$ cat config.mk
export PLATFORM = asap7
export DESIGN_NAME = rca_add_sequencer_flat
export DESIGN_NICKNAME = d
export VERILOG_FILES = /design/src/rtl/rca_add_sequencer_if.sv /design/src/rtl/rca_add_sequencer.sv /design/src/flat_wrapper.sv
export SDC_FILE = /design/constraint.sdc
export NUM_CORES = 1
export LEC_CHECK = 0
export BUFFER_PORTS_ARGS = -buffer_cell BUFx3_ASAP7_75t_R
export CAP_MARGIN = 20
export CORE_UTILIZATION = 49
export CORNER = BC
export DETAILED_ROUTE_END_ITERATION = 10
export PLACE_DENSITY = 0.88
export SYNTH_ARGS = -nofsm -noshare
export SYNTH_HDL_FRONTEND = slang
export SYNTH_SLANG_ARGS = --single-unit
export TNS_END_PERCENT = 10
$ cat constraint.sdc
# times in ps, capacitances in fF
create_clock -name clk -period 550 [get_ports clk]
set_clock_uncertainty 15 [all_clocks]
set_input_delay 55 -clock clk [delete_from_list [all_inputs] [get_ports clk]]
set_output_delay 55 -clock clk [all_outputs]
set_load 10 [all_outputs]
$ cat src/rtl/rca_add_sequencer_if.sv
// Operand and result handshakes of the ripple-carry adder sequencer.
// Upstream/downstream drive the master side; the sequencer is the slave.
interface rca_add_sequencer_if #(
  parameter int WIDTH = 16
);
  logic             in_valid;
  logic             in_ready;
  logic [WIDTH-1:0] in_a;
  logic [WIDTH-1:0] in_b;
  logic             in_cin;
  logic             out_valid;
  logic             out_ready;
  logic [31:0]      out_sum;
  logic             out_cout;

  modport master (
    output in_valid,
    output in_a,
    output in_b,
    output in_cin,
    output out_ready,
    input  in_ready,
    input  out_valid,
    input  out_sum,
    input  out_cout
  );

  modport slave (
    input  in_valid,
    input  in_a,
    input  in_b,
    input  in_cin,
    input  out_ready,
    output in_ready,
    output out_valid,
    output out_sum,
    output out_cout
  );
endinterface

$ cat src/rtl/rca_add_sequencer.sv
// Drives operands into an external combinational adder, waits a settle window, captures the sum.
// Optional capture-time adder self-check: define RCA_SEQ_CHECK_EN.
module rca_add_sequencer #(
  parameter int WIDTH         = 16,
  parameter int SETTLE_CYCLES = 2
) (
  input  logic                clk,
  input  logic                rst_n,
  rca_add_sequencer_if.slave  bus,
  output logic [WIDTH-1:0]    add_a,
  output logic [WIDTH-1:0]    add_b,
  output logic                add_cin,
  input  logic [31:0]         add_sum,
  output logic                busy,
  output logic                err
);

  typedef enum logic [1:0] {
    IDLE,
    SETTLE,
    HOLD
  } state_t;

  localparam logic [3:0] RELOAD = 4'(SETTLE_CYCLES - 1);

  state_t      state;
  logic [3:0]  cnt;
  logic        out_valid_q;
  logic [31:0] out_sum_q;
  logic        in_ready;
  logic        capture;

  assign in_ready = (state == IDLE)
                  | ((state == HOLD) & bus.out_ready);
  assign capture  = (state == SETTLE) & (cnt == 4'd0);

  assign bus.in_ready  = in_ready;
  assign bus.out_valid = out_valid_q;
  assign bus.out_sum   = out_sum_q;
  assign bus.out_cout  = out_sum_q[16];
  assign busy          = (state != IDLE);

  always_ff @(posedge clk or negedge rst_n) begin
    if (!rst_n) begin
      state       <= IDLE;
      cnt         <= 4'd0;
      add_a       <= '0;
      add_b       <= '0;
      add_cin     <= 1'b0;
      out_sum_q   <= 32'd0;
      out_valid_q <= 1'b0;
    end else begin
      unique case (state)
        IDLE: begin
          if (bus.in_valid) begin
            add_a   <= bus.in_a;
            add_b   <= bus.in_b;
            add_cin <= bus.in_cin;
            cnt     <= RELOAD;
            state   <= SETTLE;
          end
        end
        SETTLE: begin
          if (cnt != 4'd0) begin
            cnt <= cnt - 4'd1;
          end else begin
            out_sum_q   <= add_sum;
            out_valid_q <= 1'b1;
            state       <= HOLD;
          end
        end
        HOLD: begin
          if (bus.out_ready) begin
            out_valid_q <= 1'b0;
            // Retire and accept on the same edge keeps back-to-back gapless
            if (bus.in_valid) begin
              add_a   <= bus.in_a;
              add_b   <= bus.in_b;
              add_cin <= bus.in_cin;
              cnt     <= RELOAD;
              state   <= SETTLE;
            end else begin
              state <= IDLE;
            end
          end
        end
        default: state <= IDLE;
      endcase
    end
  end

`ifdef RCA_SEQ_CHECK_EN
  logic [WIDTH:0] ref_sum;
  logic [31:0]    ref_full;
  logic           err_q;

  assign ref_sum  = {1'b0, add_a} + {1'b0, add_b}
                  + {{WIDTH{1'b0}}, add_cin};
  assign ref_full = 32'(ref_sum);
  assign err      = err_q;

  always_ff @(posedge clk or negedge rst_n) begin
    if (!rst_n) begin
      err_q <= 1'b0;
    end else if (capture && (ref_full != add_sum)) begin
      err_q <= 1'b1;
    end
  end
`else
  logic unused_capture;

  assign unused_capture = capture;
  assign err            = 1'b0;
`endif

endmodule

$ cat src/flat_wrapper.sv
// flat-port wrapper written by rule: the top's interface ports become plain ports
module rca_add_sequencer_flat 
#(
  parameter int WIDTH         = 16,
  parameter int SETTLE_CYCLES = 2
)
  (clk, rst_n, add_a, add_b, add_cin, add_sum, busy, err, bus_in_valid, bus_in_a, bus_in_b, bus_in_cin, bus_out_ready, bus_in_ready, bus_out_valid, bus_out_sum, bus_out_cout);
  rca_add_sequencer_if #(.WIDTH(WIDTH)) bus_i ();
  input  logic clk;
  input  logic rst_n;
  output logic [WIDTH-1:0] add_a;
  output logic [WIDTH-1:0] add_b;
  output logic add_cin;
  input  logic [31:0] add_sum;
  output logic busy;
  output logic err;
  input wire logic [$bits(bus_i.in_valid)-1:0] bus_in_valid;
  input wire logic [$bits(bus_i.in_a)-1:0] bus_in_a;
  input wire logic [$bits(bus_i.in_b)-1:0] bus_in_b;
  input wire logic [$bits(bus_i.in_cin)-1:0] bus_in_cin;
  input wire logic [$bits(bus_i.out_ready)-1:0] bus_out_ready;
  output wire logic [$bits(bus_i.in_ready)-1:0] bus_in_ready;
  output wire logic [$bits(bus_i.out_valid)-1:0] bus_out_valid;
  output wire logic [$bits(bus_i.out_sum)-1:0] bus_out_sum;
  output wire logic [$bits(bus_i.out_cout)-1:0] bus_out_cout;
  assign bus_i.in_valid = bus_in_valid;
  assign bus_i.in_a = bus_in_a;
  assign bus_i.in_b = bus_in_b;
  assign bus_i.in_cin = bus_in_cin;
  assign bus_i.out_ready = bus_out_ready;
  assign bus_in_ready = bus_i.in_ready;
  assign bus_out_valid = bus_i.out_valid;
  assign bus_out_sum = bus_i.out_sum;
  assign bus_out_cout = bus_i.out_cout;
  rca_add_sequencer #(.WIDTH(WIDTH), .SETTLE_CYCLES(SETTLE_CYCLES)) u_core (.clk(clk), .rst_n(rst_n), .bus(bus_i), .add_a(add_a), .add_b(add_b), .add_cin(add_cin), .add_sum(add_sum), .busy(busy), .err(err));
endmodule
$ cat asap7_excerpts/config.mk
# Excerpt of asap7/config.mk
# The design's config.mk overrides what is set with ?=.
export DONT_USE_CELLS          = *x1p*_ASAP7* *xp*_ASAP7*
export DONT_USE_CELLS          += SDF* ICG*
export PLACE_DENSITY ?= 0.60
export MIN_ROUTING_LAYER       ?= M2
export MIN_CLK_ROUTING_LAYER   ?= M4
export MAX_ROUTING_LAYER       ?= M7
$ cat asap7_excerpts/tech.lef
# Excerpt of asap7/lef/asap7_tech_1x_201209.lef
LAYER M2
  TYPE ROUTING ;
  DIRECTION HORIZONTAL ;
  WIDTH 0.018 ;
  PITCH 0.045 0.036 ;
END M2
LAYER M3
  TYPE ROUTING ;
  DIRECTION VERTICAL ;
  PITCH 0.036 ;
  WIDTH 0.018 ;
END M3
LAYER M4
  TYPE ROUTING ;
  DIRECTION HORIZONTAL ;
  PITCH 0.048 ;
  WIDTH 0.024 ;
END M4
LAYER M5
  TYPE ROUTING ;
  DIRECTION VERTICAL ;
  PITCH 0.048 ;
  WIDTH 0.024 ;
END M5
LAYER M6
  TYPE ROUTING ;
  DIRECTION HORIZONTAL ;
  PITCH 0.064 ;
  WIDTH 0.032 ;
END M6
LAYER M7
  TYPE ROUTING ;
  DIRECTION VERTICAL ;
  PITCH 0.064 ;
  WIDTH 0.032 ;
  TYPE ROUTING ;
  DIRECTION VERTICAL ;
END M7
# Excerpt of asap7/lef/asap7sc7p5t_28_R_1x_220121a.lef
SITE asap7sc7p5t
  CLASS CORE ;
  SIZE 0.054 BY 0.270 ;
END asap7sc7p5t
$ cat asap7_excerpts/setRC.tcl
# Excerpt of asap7/setRC.tcl
# Resistance in kohm and capacitance in fF, per um of wire. Final timing uses extracted values instead.
set_layer_rc -layer M2 -resistance 4.62311E-02 -capacitance 1.84542E-01
set_layer_rc -layer M3 -resistance 3.63251E-02 -capacitance 1.53955E-01
set_layer_rc -layer M4 -resistance 2.03083E-02 -capacitance 1.89434E-01
set_layer_rc -layer M5 -resistance 1.93005E-02 -capacitance 1.71593E-01
set_layer_rc -layer M6 -resistance 1.18619E-02 -capacitance 1.76146E-01
set_layer_rc -layer M7 -resistance 1.25311E-02 -capacitance 1.47030E-01
set_wire_rc -signal -resistance 3.23151E-02 -capacitance 1.73323E-01
set_wire_rc -clock -resistance 5.13971E-02 -capacitance 1.44549E-01
$ cat asap7_excerpts/cells.lib
/* An excerpt, not the whole library; the values are those that the flow read. Cells: for some kinds
   of gate, the type with the most total area after synthesis (run 1). It also covers part of the
   worst setup path after synthesis (run 1). Delay tables are given for some arcs of that path, cut
   to the rows and columns near its slews and loads. Of an arc's conditions, only those that set its
   delay on the path are kept. All files have the units and conditions of the first. Other cells,
   attributes and tables are omitted. */
/* asap7/lib/NLDM/asap7sc7p5t_AO_RVT_FF_nldm_211120.lib.gz */
library (asap7sc7p5t_AO_RVT_FF_nldm_211120) {
  delay_model : table_lookup;
  capacitive_load_unit (1,ff);
  leakage_power_unit : "1pW";
  time_unit : "1ps";
  voltage_unit : "1V";
  nom_temperature : 0;
  nom_voltage : 0.77;
  operating_conditions (PVT_0P77V_0C) {
    process : 1;
    temperature : 0;
    voltage : 0.77;
  }
  lu_table_template (delay_template_7x7_x1) {
    variable_1 : input_net_transition;
    variable_2 : total_output_net_capacitance;
  }
  cell (AO21x1_ASAP7_75t_R) {
    area : 0.08748;
    leakage_power () {
      value : 82.0151;
    }
    pin (Y) {
      direction : output;
      function : "(A1 * A2) + (B)";
      max_capacitance : 46.08;
      timing () {
        related_pin : "B";
        timing_sense : positive_unate;
        timing_type : combinational;
        when : "(!A1 * A2)";
        cell_rise (delay_template_7x7_x1) {
          index_1 ("5, 10, 20");
          index_2 ("0.72, 1.44");
          values ( \
            "10.343, 12.4777", \
            "11.8318, 13.9384", \
            "13.9533, 16.1035" \
          );
        }
      }
    }
    pin (A1) {
      direction : input;
      capacitance : 0.620008;
      rise_capacitance : 0.620008;
      fall_capacitance : 0.611597;
    }
    pin (A2) {
      direction : input;
      capacitance : 0.634173;
      rise_capacitance : 0.634173;
      fall_capacitance : 0.634001;
    }
    pin (B) {
      direction : input;
      capacitance : 0.634463;
      rise_capacitance : 0.626818;
      fall_capacitance : 0.634463;
    }
  }
}
/* asap7/lib/NLDM/asap7sc7p5t_INVBUF_RVT_FF_nldm_220122.lib.gz */
library (asap7sc7p5t_INVBUF_RVT_FF_nldm_211120) {
  lu_table_template (delay_template_7x7_x1) {
    variable_1 : input_net_transition;
    variable_2 : total_output_net_capacitance;
  }
  cell (BUFx12f_ASAP7_75t_R) {
    area : 0.26244;
    pin (Y) {
      direction : output;
      function : "A";
      max_capacitance : 368.64;
      timing () {
        related_pin : "A";
        timing_sense : positive_unate;
        timing_type : combinational;
        cell_fall (delay_template_7x7_x1) {
          index_1 ("5, 10");
          index_2 ("5.76, 11.52");
          values ( \
            "12.252, 13.9989", \
            "13.8548, 15.603" \
          );
        }
      }
    }
    pin (A) {
      direction : input;
      capacitance : 2.60175;
      rise_capacitance : 2.60175;
      fall_capacitance : 2.59691;
    }
  }
  cell (INVx1_ASAP7_75t_R) {
    area : 0.04374;
    leakage_power () {
      value : 32.6162;
    }
    pin (Y) {
      direction : output;
      function : "!A";
      max_capacitance : 46.08;
    }
    pin (A) {
      direction : input;
      capacitance : 0.683716;
      rise_capacitance : 0.683678;
      fall_capacitance : 0.683716;
    }
  }
}
/* asap7/lib/NLDM/asap7sc7p5t_OA_RVT_FF_nldm_211120.lib.gz */
library (asap7sc7p5t_OA_RVT_FF_nldm_211120) {
  lu_table_template (delay_template_7x7_x1) {
    variable_1 : input_net_transition;
    variable_2 : total_output_net_capacitance;
  }
  cell (OA21x2_ASAP7_75t_R) {
    area : 0.10206;
    pin (Y) {
      direction : output;
      function : "(A1 * B) + (A2 * B)";
      max_capacitance : 92.16;
      timing () {
        related_pin : "A1";
        timing_sense : positive_unate;
        timing_type : combinational;
        cell_fall (delay_template_7x7_x1) {
          index_1 ("10, 20, 40");
          index_2 ("5.76, 11.52");
          values ( \
            "24.6566, 31.9028", \
            "26.8179, 34.0033", \
            "30.5035, 37.8566" \
          );
        }
      }
    }
    pin (A1) {
      direction : input;
      capacitance : 0.618357;
      rise_capacitance : 0.61012;
      fall_capacitance : 0.618357;
    }
    pin (A2) {
      direction : input;
      capacitance : 0.64849;
      rise_capacitance : 0.64849;
      fall_capacitance : 0.648421;
    }
    pin (B) {
      direction : input;
      capacitance : 0.636321;
      rise_capacitance : 0.636321;
      fall_capacitance : 0.629252;
    }
  }
}
/* asap7/lib/NLDM/asap7sc7p5t_SIMPLE_RVT_FF_nldm_211120.lib.gz */
library (asap7sc7p5t_SIMPLE_RVT_FF_nldm_250407) {
  lu_table_template (delay_template_7x7) {
    variable_1 : input_net_transition;
    variable_2 : total_output_net_capacitance;
  }
  cell (NOR2x1_ASAP7_75t_R) {
    area : 0.08748;
    pin (Y) {
      direction : output;
      function : "(!A * !B)";
      max_capacitance : 46.08;
      timing () {
        related_pin : "B";
        timing_sense : negative_unate;
        timing_type : combinational;
        cell_rise (delay_template_7x7) {
          index_1 ("5, 10");
          index_2 ("0.72, 1.44, 2.88");
          values ( \
            "5.97304, 7.93538, 11.7201", \
            "7.35075, 9.4301, 13.2457" \
          );
        }
      }
    }
    pin (A) {
      direction : input;
      capacitance : 1.08944;
      rise_capacitance : 1.05275;
      fall_capacitance : 1.08944;
    }
    pin (B) {
      direction : input;
      capacitance : 1.10419;
      rise_capacitance : 1.10419;
      fall_capacitance : 1.10223;
    }
  }
}
/* asap7/lib/NLDM/asap7sc7p5t_SEQ_RVT_FF_nldm_220123.lib */
library (asap7sc7p5t_SEQ_RVT_FF_nldm_220123) {
  cell (DFFASRHQNx1_ASAP7_75t_R) {
    area : 0.37908;
    leakage_power () {
      value : 190.671;
    }
    pin (QN) {
      direction : output;
      function : "IQN";
      max_capacitance : 46.08;
    }
    pin (CLK) {
      direction : input;
      capacitance : 0.503152;
      rise_capacitance : 0.503152;
      fall_capacitance : 0.502958;
    }
    pin (D) {
      direction : input;
      capacitance : 0.623429;
      rise_capacitance : 0.623429;
      fall_capacitance : 0.620511;
    }
    pin (RESETN) {
      direction : input;
      capacitance : 0.802909;
      rise_capacitance : 0.802909;
      fall_capacitance : 0.800303;
    }
    pin (SETN) {
      direction : input;
      capacitance : 1.16446;
      rise_capacitance : 1.16211;
      fall_capacitance : 1.16446;
    }
    ff (IQN,IQNN) {
      clear : "!SETN";
      clocked_on : "CLK";
      next_state : "!D";
      preset : "!RESETN";
    }
  }
}
# [Cells and area after synthesis (run 1), for the excerpt's cell types]
[synth_cell_usage] cell="DFFASRHQNx1" count=72 area_um2=27.294
[synth_cell_usage] cell="AO21x1" count=67 area_um2=5.861
[synth_cell_usage] cell="INVx1" count=70 area_um2=3.062
[synth_cell_usage] cell="NOR2x1" count=33 area_um2=2.887
[synth_cell_usage] cell="BUFx12f" count=2 area_um2=0.525
[synth_cell_usage] cell="OA21x2" count=2 area_um2=0.204
[synth_cell_usage] cell="other types (17)" count=69 area_um2=6.517
[synth_cell_usage] cell="all cells" count=315 area_um2=46.350

# [Worst setup path after synthesis (run 1), arc by arc]
# Ideal clock, no wire load.
[synth_launch] path_kind="flip-flop to flip-flop" launch_clk_at_ps=0.0
[synth_arcs] cell="DFFASRHQNx1" pins="CLK -> QN" edges="rise -> fall" input_slew_ps=0.0 output_load_fF=1.33 arc_delay_ps=38.3
[synth_arcs] cell="BUFx6f" pins="A -> Y" edges="fall -> fall" input_slew_ps=18.3 output_load_fF=8.04 arc_delay_ps=18.6
[synth_arcs] cell="OA21x2" pins="A1 -> Y" edges="fall -> fall" input_slew_ps=10.5 output_load_fF=11.09 arc_delay_ps=31.5
[synth_arcs] cell="AND2x4" pins="B -> Y" edges="fall -> fall" input_slew_ps=31.3 output_load_fF=3.87 arc_delay_ps=21.6
[synth_arcs] cell="BUFx12f" pins="A -> Y" edges="fall -> fall" input_slew_ps=9.0 output_load_fF=11.29 arc_delay_ps=15.2
[synth_arcs] cell="BUFx12f" pins="A -> Y" edges="fall -> fall" input_slew_ps=9.3 output_load_fF=11.02 arc_delay_ps=15.2
[synth_arcs] cell="NOR2x1" pins="B -> Y" edges="fall -> rise" input_slew_ps=9.1 output_load_fF=0.63 arc_delay_ps=6.8
[synth_arcs] cell="AO21x1" pins="B -> Y" edges="rise -> rise" input_slew_ps=9.6 output_load_fF=0.62 arc_delay_ps=11.4
[synth_capture] t_arrival_ps=158.7 t_required_ps=520.3 slack_ps=361.6

==> out/qor.txt, run 1 <==
sequential cell area fraction in the yosys report = 58.9%
Post-synth top cells = 72 x DFFASRHQNx1, 70 x INVx1, 67 x AO21x1
Max Clk Rate = 4010 MHz
r2r setup slk = 301 ps
Ant. Diodes = 0
Final Max Tran Viols = 0
Final Routed Wirelength = 918 microns
Least-Margin Pin Slew = 146 ps
FP Rows = 35
CP required = 566 ps
Initial Util = 50.7%
Core Util, Final = 69.7%
Iter 0 DRT Violations = 138
worst hold slack = 2.98 ps
GRT Overall Usage = 8.23%
vias in the first global route = 3,220
total global routing overflow = 0
most frequent cell after synthesis = DFFASRHQNx1
Slew headroom = 54.5%
setup violators final = 0
Die W = 11.7 microns
Post-synth top flop = DFFASRHQNx1
CP Capture Type = flop
Hold Path Sink = u_core.add_b[6]
PwrDens = 20,500 nW/um^2
crit path launch type = flop
R2R cell count = 4
area growth from synthesis to layout = 37.3%
Tmin final = 249 ps
Setup Buffers After CTS = 0
Worst R2R Start = u_core.state[0]
post-synth top area cell = DFFASRHQNx1
Core Area = 91.3 sq um
area taken by multi-input logic gates = 14.0 sq um
htree depth = 3
Placer Congestion = 0.533
kind of critical path = reg -> reg
post-route ant nets = 0
I/O Buffers = 137
dpl hpwl = 706 microns
warnings from Yosys = 1
CTS Buffer Depth = 2
Critical Path AT = 266 ps
hold path depth = 2
VDD IR max = 6380 uV
Area after DPL = 61.6 sq um
max-capacitance violation count = 0
status = finished clean
largest net degree at the start of global routing = 73
Yosys reg bits = 72
die area = 137 sq um
Pwr Total = 1.31 mW
first-pass GRT wire length = 1470 microns
CP Max Fanout = 32
fill count = 474
FF+latch area = 27.3 sq um
leak pwr = 29.8 nW
share of post-route cells with drive strength above 1 = 37.4%
Top Ports = 139
Routed WL per cell = 1.55 microns
clock sinks = 72
Clock Latency Late Sink = 46 ps
clock-pin slew on the worst setup and hold paths = 26 ps
Gate Count Post-Synth = 315
via count = 3,256
M3 usage = 14.5%
asr flop ratio synth = 100%
Via density = 5.48
Nets = 588
CTS Root Cell = BUFx2
grt peak-use layer = M2
Tcrit/Tclk final = 45.3%
Final Hold Vio Count = 0
drt first pass iters = 4
mapped cell area = 46.4 sq um
post-synthesis cell type count = 23
post-route cell area = 63.7 sq um
Hold Startpoint = bus_in_b[6]
Die H = 11.7 microns
Syn Area/Cell = 0.147 sq um
top cells by area, synth = DFFASRHQNx1 59%, AO21x1 13%, INVx1 6.6%, AND2x2 6.4%, NOR2x1 6.2%
M2 Resource Use GR = 18.1%
RSZ-0062 raised after global routing = false
Min-Delay Path Class = in -> reg
total CTS buffers = 9
CTS tree = built
M4 global-route usage = 5.29%
DRC viols = 0
setup TNS = 0 ps
RR Endpoint = u_core.bus.out_sum[2]
Yosys top cell area share = 58.9%
==> cells in the final DEF, fill, tap and decap left out <==
cell type,count
AOI22x1,1
AO21x1,67
OA211x2,1
TIEHIx1,72
NAND3x2,1
INVx1,70
AOI21x1,1
OR3x1,4
BUFx12,3
NAND2x1,3
AND2x2,34
XOR2x2,1
BUFx2,13
AND4x2,1
AND2x4,1
INVx3,1
OA21x2,2
BUFx3,137
AND3x1,2
TIELOx1,1
DFFASRHQNx1,72
NOR2x1,33
OAI21x1,2
BUFx16f,1
==> layout make-up <==
| class | count | area share (%) |
|---|---|---|
| Inverter | 70 | 4.81 |
| Clock inverter | 1 | 0.115 |
| Tie cell | 73 | 5.02 |
| Multi-Input combinational cell | 154 | 22.1 |
| Timing Repair Buffer | 139 | 19.4 |
| Sequential cell | 72 | 42.9 |
| Clock buffer | 15 | 2.47 |
| Tap cell | 70 | 3.21 |
==> state kept, by name, summed over array words and instances, names as in the netlist <==
| signal | count |
|---|---|
| u_core.bus.out_valid | 1 |
| u_core.add_b | 16 |
| u_core.add_cin | 1 |
| u_core.cnt | 4 |
| u_core.add_a | 16 |
| u_core.state | 2 |
| u_core.bus.out_sum | 32 |
==> cells by family after synthesis <==
kind of cell,synth area share [%]
buf+inv,10.6
simple gates,15.5
compound gates,14.4
flops,58.9
other cells,0.189
xor+xnor,0.346
==> power breakdown <==
group | total [mW] | internal, mW | switching, mW
clock network | 0.132 | 0.0662 | 0.0654
registers | 0.385 | 0.327 | 0.0581
logic | 0.789 | 0.281 | 0.508
==> how the worst max path moves through the flow <==
stage / depth (start not counted) / start / end / slack [ps]
after detailed placement: 4 / u_core.state[0] / u_core.bus.out_sum[4] / 307
after global routing: 4 / u_core.state[0] / u_core.bus.out_sum[2] / 289
after CTS: 4 / u_core.state[0] / u_core.bus.out_sum[1] / 302
final: 4 / u_core.state[0] / u_core.bus.out_sum[2] / 301
after global placement: 4 / u_core.state[0] / u_core.bus.out_sum[1] / 314
after floorplan: 7 / u_core.state[1] / u_core.add_a[13] / 362
==> timing repair <==
| action | in CTS | in global routing |
|---|---|---|
| hold buffers | 0 | 1 |
| gates resized for setup | 0 | 0 |
| endpoints found under the hold margin | 0 | 25 |
==> worst max-delay path: stages (launching register included) <==
cell	delay (ps)
DFFASRHQNx1	59
INVx1	32
AND3x1	79
AND2x2	30
AO21x1	13
==> per-layer routing <==
| layer | part of all wire, % | wire, microns |
|---|---|---|
| M7 | 0 | 0 |
| M2 | 35 | 318 |
| M3 | 43 | 395 |
| M4 | 17 | 157 |
| M5 | 5.1 | 47 |
| M6 | 0 | 0 |
==> metrics by stage <==
stage	setup WS (ps)	std cells
final	301	594
after global routing	289	594
after CTS	302	592
after detailed placement	307	576
after global placement	314	576
after floorplan	362	386
(Power assumes the default switching activity.)
==> inputs of run 2 (changes only) <==
Settings changed: ABC_AREA set to 1, PLACE_DENSITY 0.88 to 0.87.
Clock period 550 ps to 250 ps, I/O delays scaled along.
==> run 2 against run 1 <==
Synthesized cell count up 4.8%; first-iteration DRC count shrank 32%; clock power up 130%; register-to-register slack got worse by 280 ps; critical path depth rose by 2; worst setup slack worse by 280 ps; flip-flop and latch count unchanged; synthesized area rose by 5.7%; routed wire length rose by 46%.
==> out/qor.txt, run 2 <==
Iter 0 DRT Violations = 94
VDD IR max = 17,600 uV
sw power = 1.62 mW
mapped cell area = 49.0 sq um
setup violators final = 0
area growth from synthesis to layout = 65.7%
RR Endpoint = u_core.add_a[7]
top cells by area, synth = DFFASRHQNx1 56%, OAI21x1 9.5%, NAND2x1 7.7%, INVx1 6.7%, AO21x1 6.4%
max-capacitance violation count = 0
hold path depth = 6
fin worst setup slack = 16.5 ps
routed wl M4 = 90 microns
post-route cell area = 81.2 sq um
Clock Latency Late Sink = 45 ps
kind of critical path = reg -> reg
die area = 144 sq um
dpl ws = 44.2 ps
warnings from Yosys = 1
Final Max Tran Viols = 0
Die H = 12 microns
Tcrit/Tclk final = 93.4%
Final Hold Vio Count = 0
Syn Area/Cell = 0.148 sq um
R2R cell count = 6
most frequent cell after synthesis = INVx1
post-route ant nets = 0
CTS Buffer Depth = 2
drt first pass iters = 4
Max stage delay cell, worst path = DFFASRHQNx1
FP Rows = 36
asr flop ratio synth = 100%
Placer Congestion = 0.532
via count = 4,449
r2r setup slk = 17 ps
commonest non-fill, non-tap cell in the layout = BUFx2
Core Util, Final = 84.1%
Initial Util = 50.7%
Post-synth top flop = DFFASRHQNx1
Post-synth top cells = 75 x INVx1, 72 x DFFASRHQNx1, 43 x NAND2x1
CTS tree = built
Max Clk Rate = 4280 MHz
CTS Root Cell = BUFx2
setup TNS = 0 ps
Min-Delay Path Class = in -> reg
fill count = 393
Int Power = 1.62 mW
Via density = 5.46
Area after DPL = 64.5 sq um
Hold Path Sink = u_core.cnt[1]
Final Routed Wirelength = 1340 microns
Slew headroom = 75.0%
CP cell instances = OAI21x1 -> NOR2x2 -> BUFx6f -> NOR2x1 -> AO21x1 -> BUFx2
Tmin final = 233 ps
routed length on M3 = 751 microns
largest net degree at the start of global routing = 73
RSZ-0062 raised after global routing = false
CP Max Fanout = 39
Gate Count Post-Synth = 330
total CTS buffers = 9
share of power burned in registers = 28.1%
PwrDens = 39,900 nW/um^2
post_cts resized = 0
share of post-route cells with drive strength above 1 = 49.3%
Worst R2R Start = u_core.state[1]
Setup Buffers After CTS = 0
highest-count cells in the layout ignoring fill and taps = 210 x BUFx2, 139 x BUFx3, 75 x INVx1, 72 x DFFASRHQNx1, 72 x TIEHIx1
Ant. Diodes = 0
first-pass GRT wire length = 1900 microns
Nets = 808
vias in the first global route = 4,236
Clock power frac = 9.5%
Least-Margin Pin Slew = 79.9 ps
DRT M2 WL = 360 microns
Critical Path AT = 250 ps
crit path launch type = flop
status = finished clean
leak pwr = 40.6 nW
Core Area = 96.6 sq um
Yosys top cell area share = 55.7%
Yosys reg bits = 72
Die W = 12 microns
clock sinks = 72
clock-pin slew on the worst setup and hold paths = 25 ps
Top Ports = 139
htree depth = 3
share of total power in combinational logic = 62.4%
CP peak stage delay = 67 ps
sw frac = 50.1%
I/O Buffers = 137
DRC viols = 0
dpl hpwl = 764 microns
Hold Startpoint = bus_in_valid
GRT Overall Usage = 10.1%
Routed WL per cell = 1.64 microns
post-synthesis cell type count = 20
CP Capture Type = flop
CP required = 266 ps
total global routing overflow = 0
Largest register FFs = 32
post-synth top area cell = DFFASRHQNx1
sequential cell area fraction in the yosys report = 55.7%
==> run 2: repair_timing <==
item	4_1_cts	5_1_grt
hold buffers	123	78
hold endpoints to repair	133	98
setup endpoints to repair	0	0
==> run 2: final cells by class <==
cell class,instances,area [sq um],area share (%)
multi-input cells,162,15.8,19.5
clock inverters,1,0.0729,0.0898
tie cells,73,3.19,3.93
well taps,72,2.10,2.59
inverters,76,3.37,4.15
clock buffers,14,1.65,2.03
repair buffers,345,27.7,34.1
flip-flops and latches,72,27.3,33.6
==> run 2: worst max-delay path by stage <==
stage	end	from
after floorplan	u_core.bus.out_sum[0]	u_core.cnt[2]
after global placement	u_core.add_a[6]	u_core.state[1]
after detailed placement	u_core.add_b[6]	u_core.state[1]
after CTS	u_core.add_b[6]	u_core.state[1]
after global routing	u_core.add_b[4]	u_core.state[1]
final	u_core.add_a[7]	u_core.state[1]
==> run 2: cell families (layout without fill, tap and decap cells) <==
| kind of cell | Yosys count | in the layout | share of synthesized area (%) |
|---|---|---|---|
| and+or+nand+nor | 82 | 82 | 15.3 |
| xor gates and xnor gates | 1 | 1 | 0.327 |
| buffers and inverters | 94 | 436 | 11.8 |
| DFF | 72 | 72 | 55.7 |
| AOI/OAI and AO/OA | 79 | 79 | 16.7 |
| other | 2 | 73 | 0.179 |
==> run 2: worst max-delay path, delay by kind of cell, from the launching register on <==
family	cells	cell delay [ps]
flip-flops	1	67
buffers and inverters	2	43
AO/OA/AOI/OAI	2	40
AND/OR/NAND/NOR	2	38
==> run 2: stage by stage <==
stage	hold WS, ps	power, mW	instances
after floorplan	-6.90	2.32	401
after detailed placement	23.1	2.71	598
after global placement	22.8	2.69	598
final	1.61	3.24	815
after global routing	1.06	3.32	815
after CTS	-26.6	3.13	736
==> run 2: power by group through the flow <==
| stage | sequential (mW) | combinational (mW) | clock, mW |
|---|---|---|---|
| 2_1_floorplan | 0.886 | 1.44 | 0 |
| 3_3_place_gp | 0.913 | 1.77 | 0 |
| 3_5_place_dp | 0.919 | 1.79 | 0 |
| 4_1_cts | 0.905 | 1.92 | 0.307 |
| 5_1_grt | 0.923 | 2.08 | 0.319 |
| 6_report | 0.911 | 2.02 | 0.308 |
==> run 2: layer usage <==
metal	track usage, %	vias up	share of wire (%)
M5	6.99	2	10
M3	22.7	309	56
M4	2.42	137	6.7
M7	0	-	0
M1	-	1720	-
M2	17.5	2281	27
M6	0	0	0
==> inputs of run 3 (changes only) <==
Settings changed: CORE_UTILIZATION 49 to 30, CTS_CLUSTER_SIZE set to 30, PLACE_DENSITY 0.87 to 0.62.
==> run 3 against run 2 <==
Register-to-register slack better by 9 ps; worst setup slack better by 8.5 ps; first-iteration DRC count down 20%; core utilization down 33 points; fmax up 3.8%; combinational power about the same.
==> out/qor.txt, run 3 (synthesis gave the netlist of run 2 again) <==
setup violators final = 0
FP Rows = 47
clock-pin slew on the worst setup and hold paths = 17 ps
Max Clk Rate = 4450 MHz
Final Hold Vio Count = 0
Min-Delay Path Class = in -> reg
Nets = 807
Tmin final = 225 ps
Worst R2R Start = u_core.state[1]
first-pass GRT wire length = 1790 microns
CP Launch Point = u_core.state[1]
CTS Buffer Depth = 2
r2r setup slk = 25 ps
max-capacitance violation count = 0
Ant. Diodes = 0
Tcrit/Tclk final = 90.0%
htree depth = 3
routed wl M4 = 76 microns
CTS tree = built
DRT M2 WL = 354 microns
drt first pass iters = 2
share of power burned in registers = 27.8%
Final Routed Wirelength = 1170 microns
share of post-route cells with drive strength above 1 = 49.3%
Largest register FFs = 32
sw power = 1.60 mW
commonest non-fill, non-tap cell in the layout = BUFx2
PwrDens = 39,600 nW/um^2
leak pwr = 40.9 nW
die area = 218 sq um
post-route ant nets = 0
post_cts resized = 0
largest net degree at the start of global routing = 73
Final Max Tran Viols = 0
area growth from synthesis to layout = 67.5%
CP Max Fanout = 30
Int Power = 1.65 mW
Clock Latency Late Sink = 47 ps
Routed WL per cell = 1.40 microns
CP required = 270 ps
GRT Overall Usage = 6.42%
clock sinks = 72
Clock power frac = 10.8%
sw frac = 49.3%
via count = 4,212
Placer Congestion = 0.545
Iter 0 DRT Violations = 75
Critical Path AT = 245 ps
RSZ-0062 raised after global routing = false
CP Capture Type = flop
I/O Buffers = 137
Via density = 5.03
Area after DPL = 65.1 sq um
post-route cell area = 82.1 sq um
status = finished clean
total CTS buffers = 9
Least-Margin Pin Slew = 118 ps
share of total power in combinational logic = 61.4%
VDD IR max = 7270 uV
Top Ports = 139
CTS Root Cell = BUFx4
kind of critical path = reg -> reg
total global routing overflow = 0
Slew headroom = 63.2%
DRC viols = 0
vias in the first global route = 4,171
setup TNS = 0 ps
Initial Util = 30.3%
Die W = 14.8 microns
Hold Startpoint = bus_in_valid
Core Util, Final = 50.7%
dpl hpwl = 800 microns
routed length on M3 = 633 microns
crit path launch type = flop
Die H = 14.8 microns
Core Area = 162 sq um
highest-count cells in the layout ignoring fill and taps = 201 x BUFx2, 138 x BUFx3, 75 x INVx1, 72 x DFFASRHQNx1, 72 x TIEHIx1
==> run 3: cell count changes in the layout (fill, tap and decap cells not counted), sizes merged <==
cell | previous run | this run
BUF | 359 | 357
INV | 77 | 79
==> run 3: routing by layer <==
layer,up-vias,share of wire (%),GRT usage (%)
M1,1719,-,-
M2,2169,30,11.2
M3,202,54,14.1
M4,122,6.5,1.97
M5,0,8.9,4.05
M6,0,0,0
M7,-,0,0
==> run 3: final timing paths <==
| path | endpoint | depth (start not counted) |
|---|---|---|
| setup reg to reg | u_core.add_a[14] | 6 |
| setup / recovery | u_core.add_a[14] | 6 |
| hold / removal | u_core.cnt[1] | 5 |
| max in group asynchronous | u_core.bus.out_sum[19] | 5 |
| min in group asynchronous | u_core.add_a[4] | 5 |
| hold reg to reg | u_core.bus.out_sum[15] | 1 |
==> run 3: cell type report <==
cell class	instances	area, sq um
multi-input cells	162	15.8
flip-flops and latches	72	27.3
repair buffers	344	27.6
fillers	786	79.7
clock inverters	3	0.233
inverters	76	3.37
clock buffers	13	1.79
well taps	94	2.74
tie cells	73	3.19
==> run 3: critical path: stages (launching register included) <==
cell         delay, ps
DFFASRHQNx1         65
OAI21x1             26
NOR2x2              19
BUFx3               36
NOR2x1              14
AO21x1              14
BUFx2               13
==> run 3: repair_timing <==
| action | in CTS | in global routing |
|---|---|---|
| hold buffers | 129 | 72 |
| hold endpoints to repair | 121 | 59 |
| setup buffers | 0 | 0 |
==> run 3: per-stage QoR <==
stage,hold slack [ps],setup slack (ps),cells,power [mW]
after floorplan,-6.90,75.0,401,2.32
after global placement,22.8,47.2,619,2.70
after detailed placement,23.0,43.7,619,2.71
after CTS,-27.1,28.9,764,3.21
after global routing,0.433,18.1,837,3.35
final,1.74,25.1,837,3.25
==> run 3: power by group through the flow <==
stage / clock, mW / combinational (mW) / sequential [mW]
floorplan: 0 / 1.44 / 0.886
global placement: 0 / 1.78 / 0.913
detailed placement: 0 / 1.79 / 0.916
CTS: 0.357 / 1.95 / 0.905
global route: 0.370 / 2.06 / 0.918
finish: 0.350 / 2.00 / 0.903
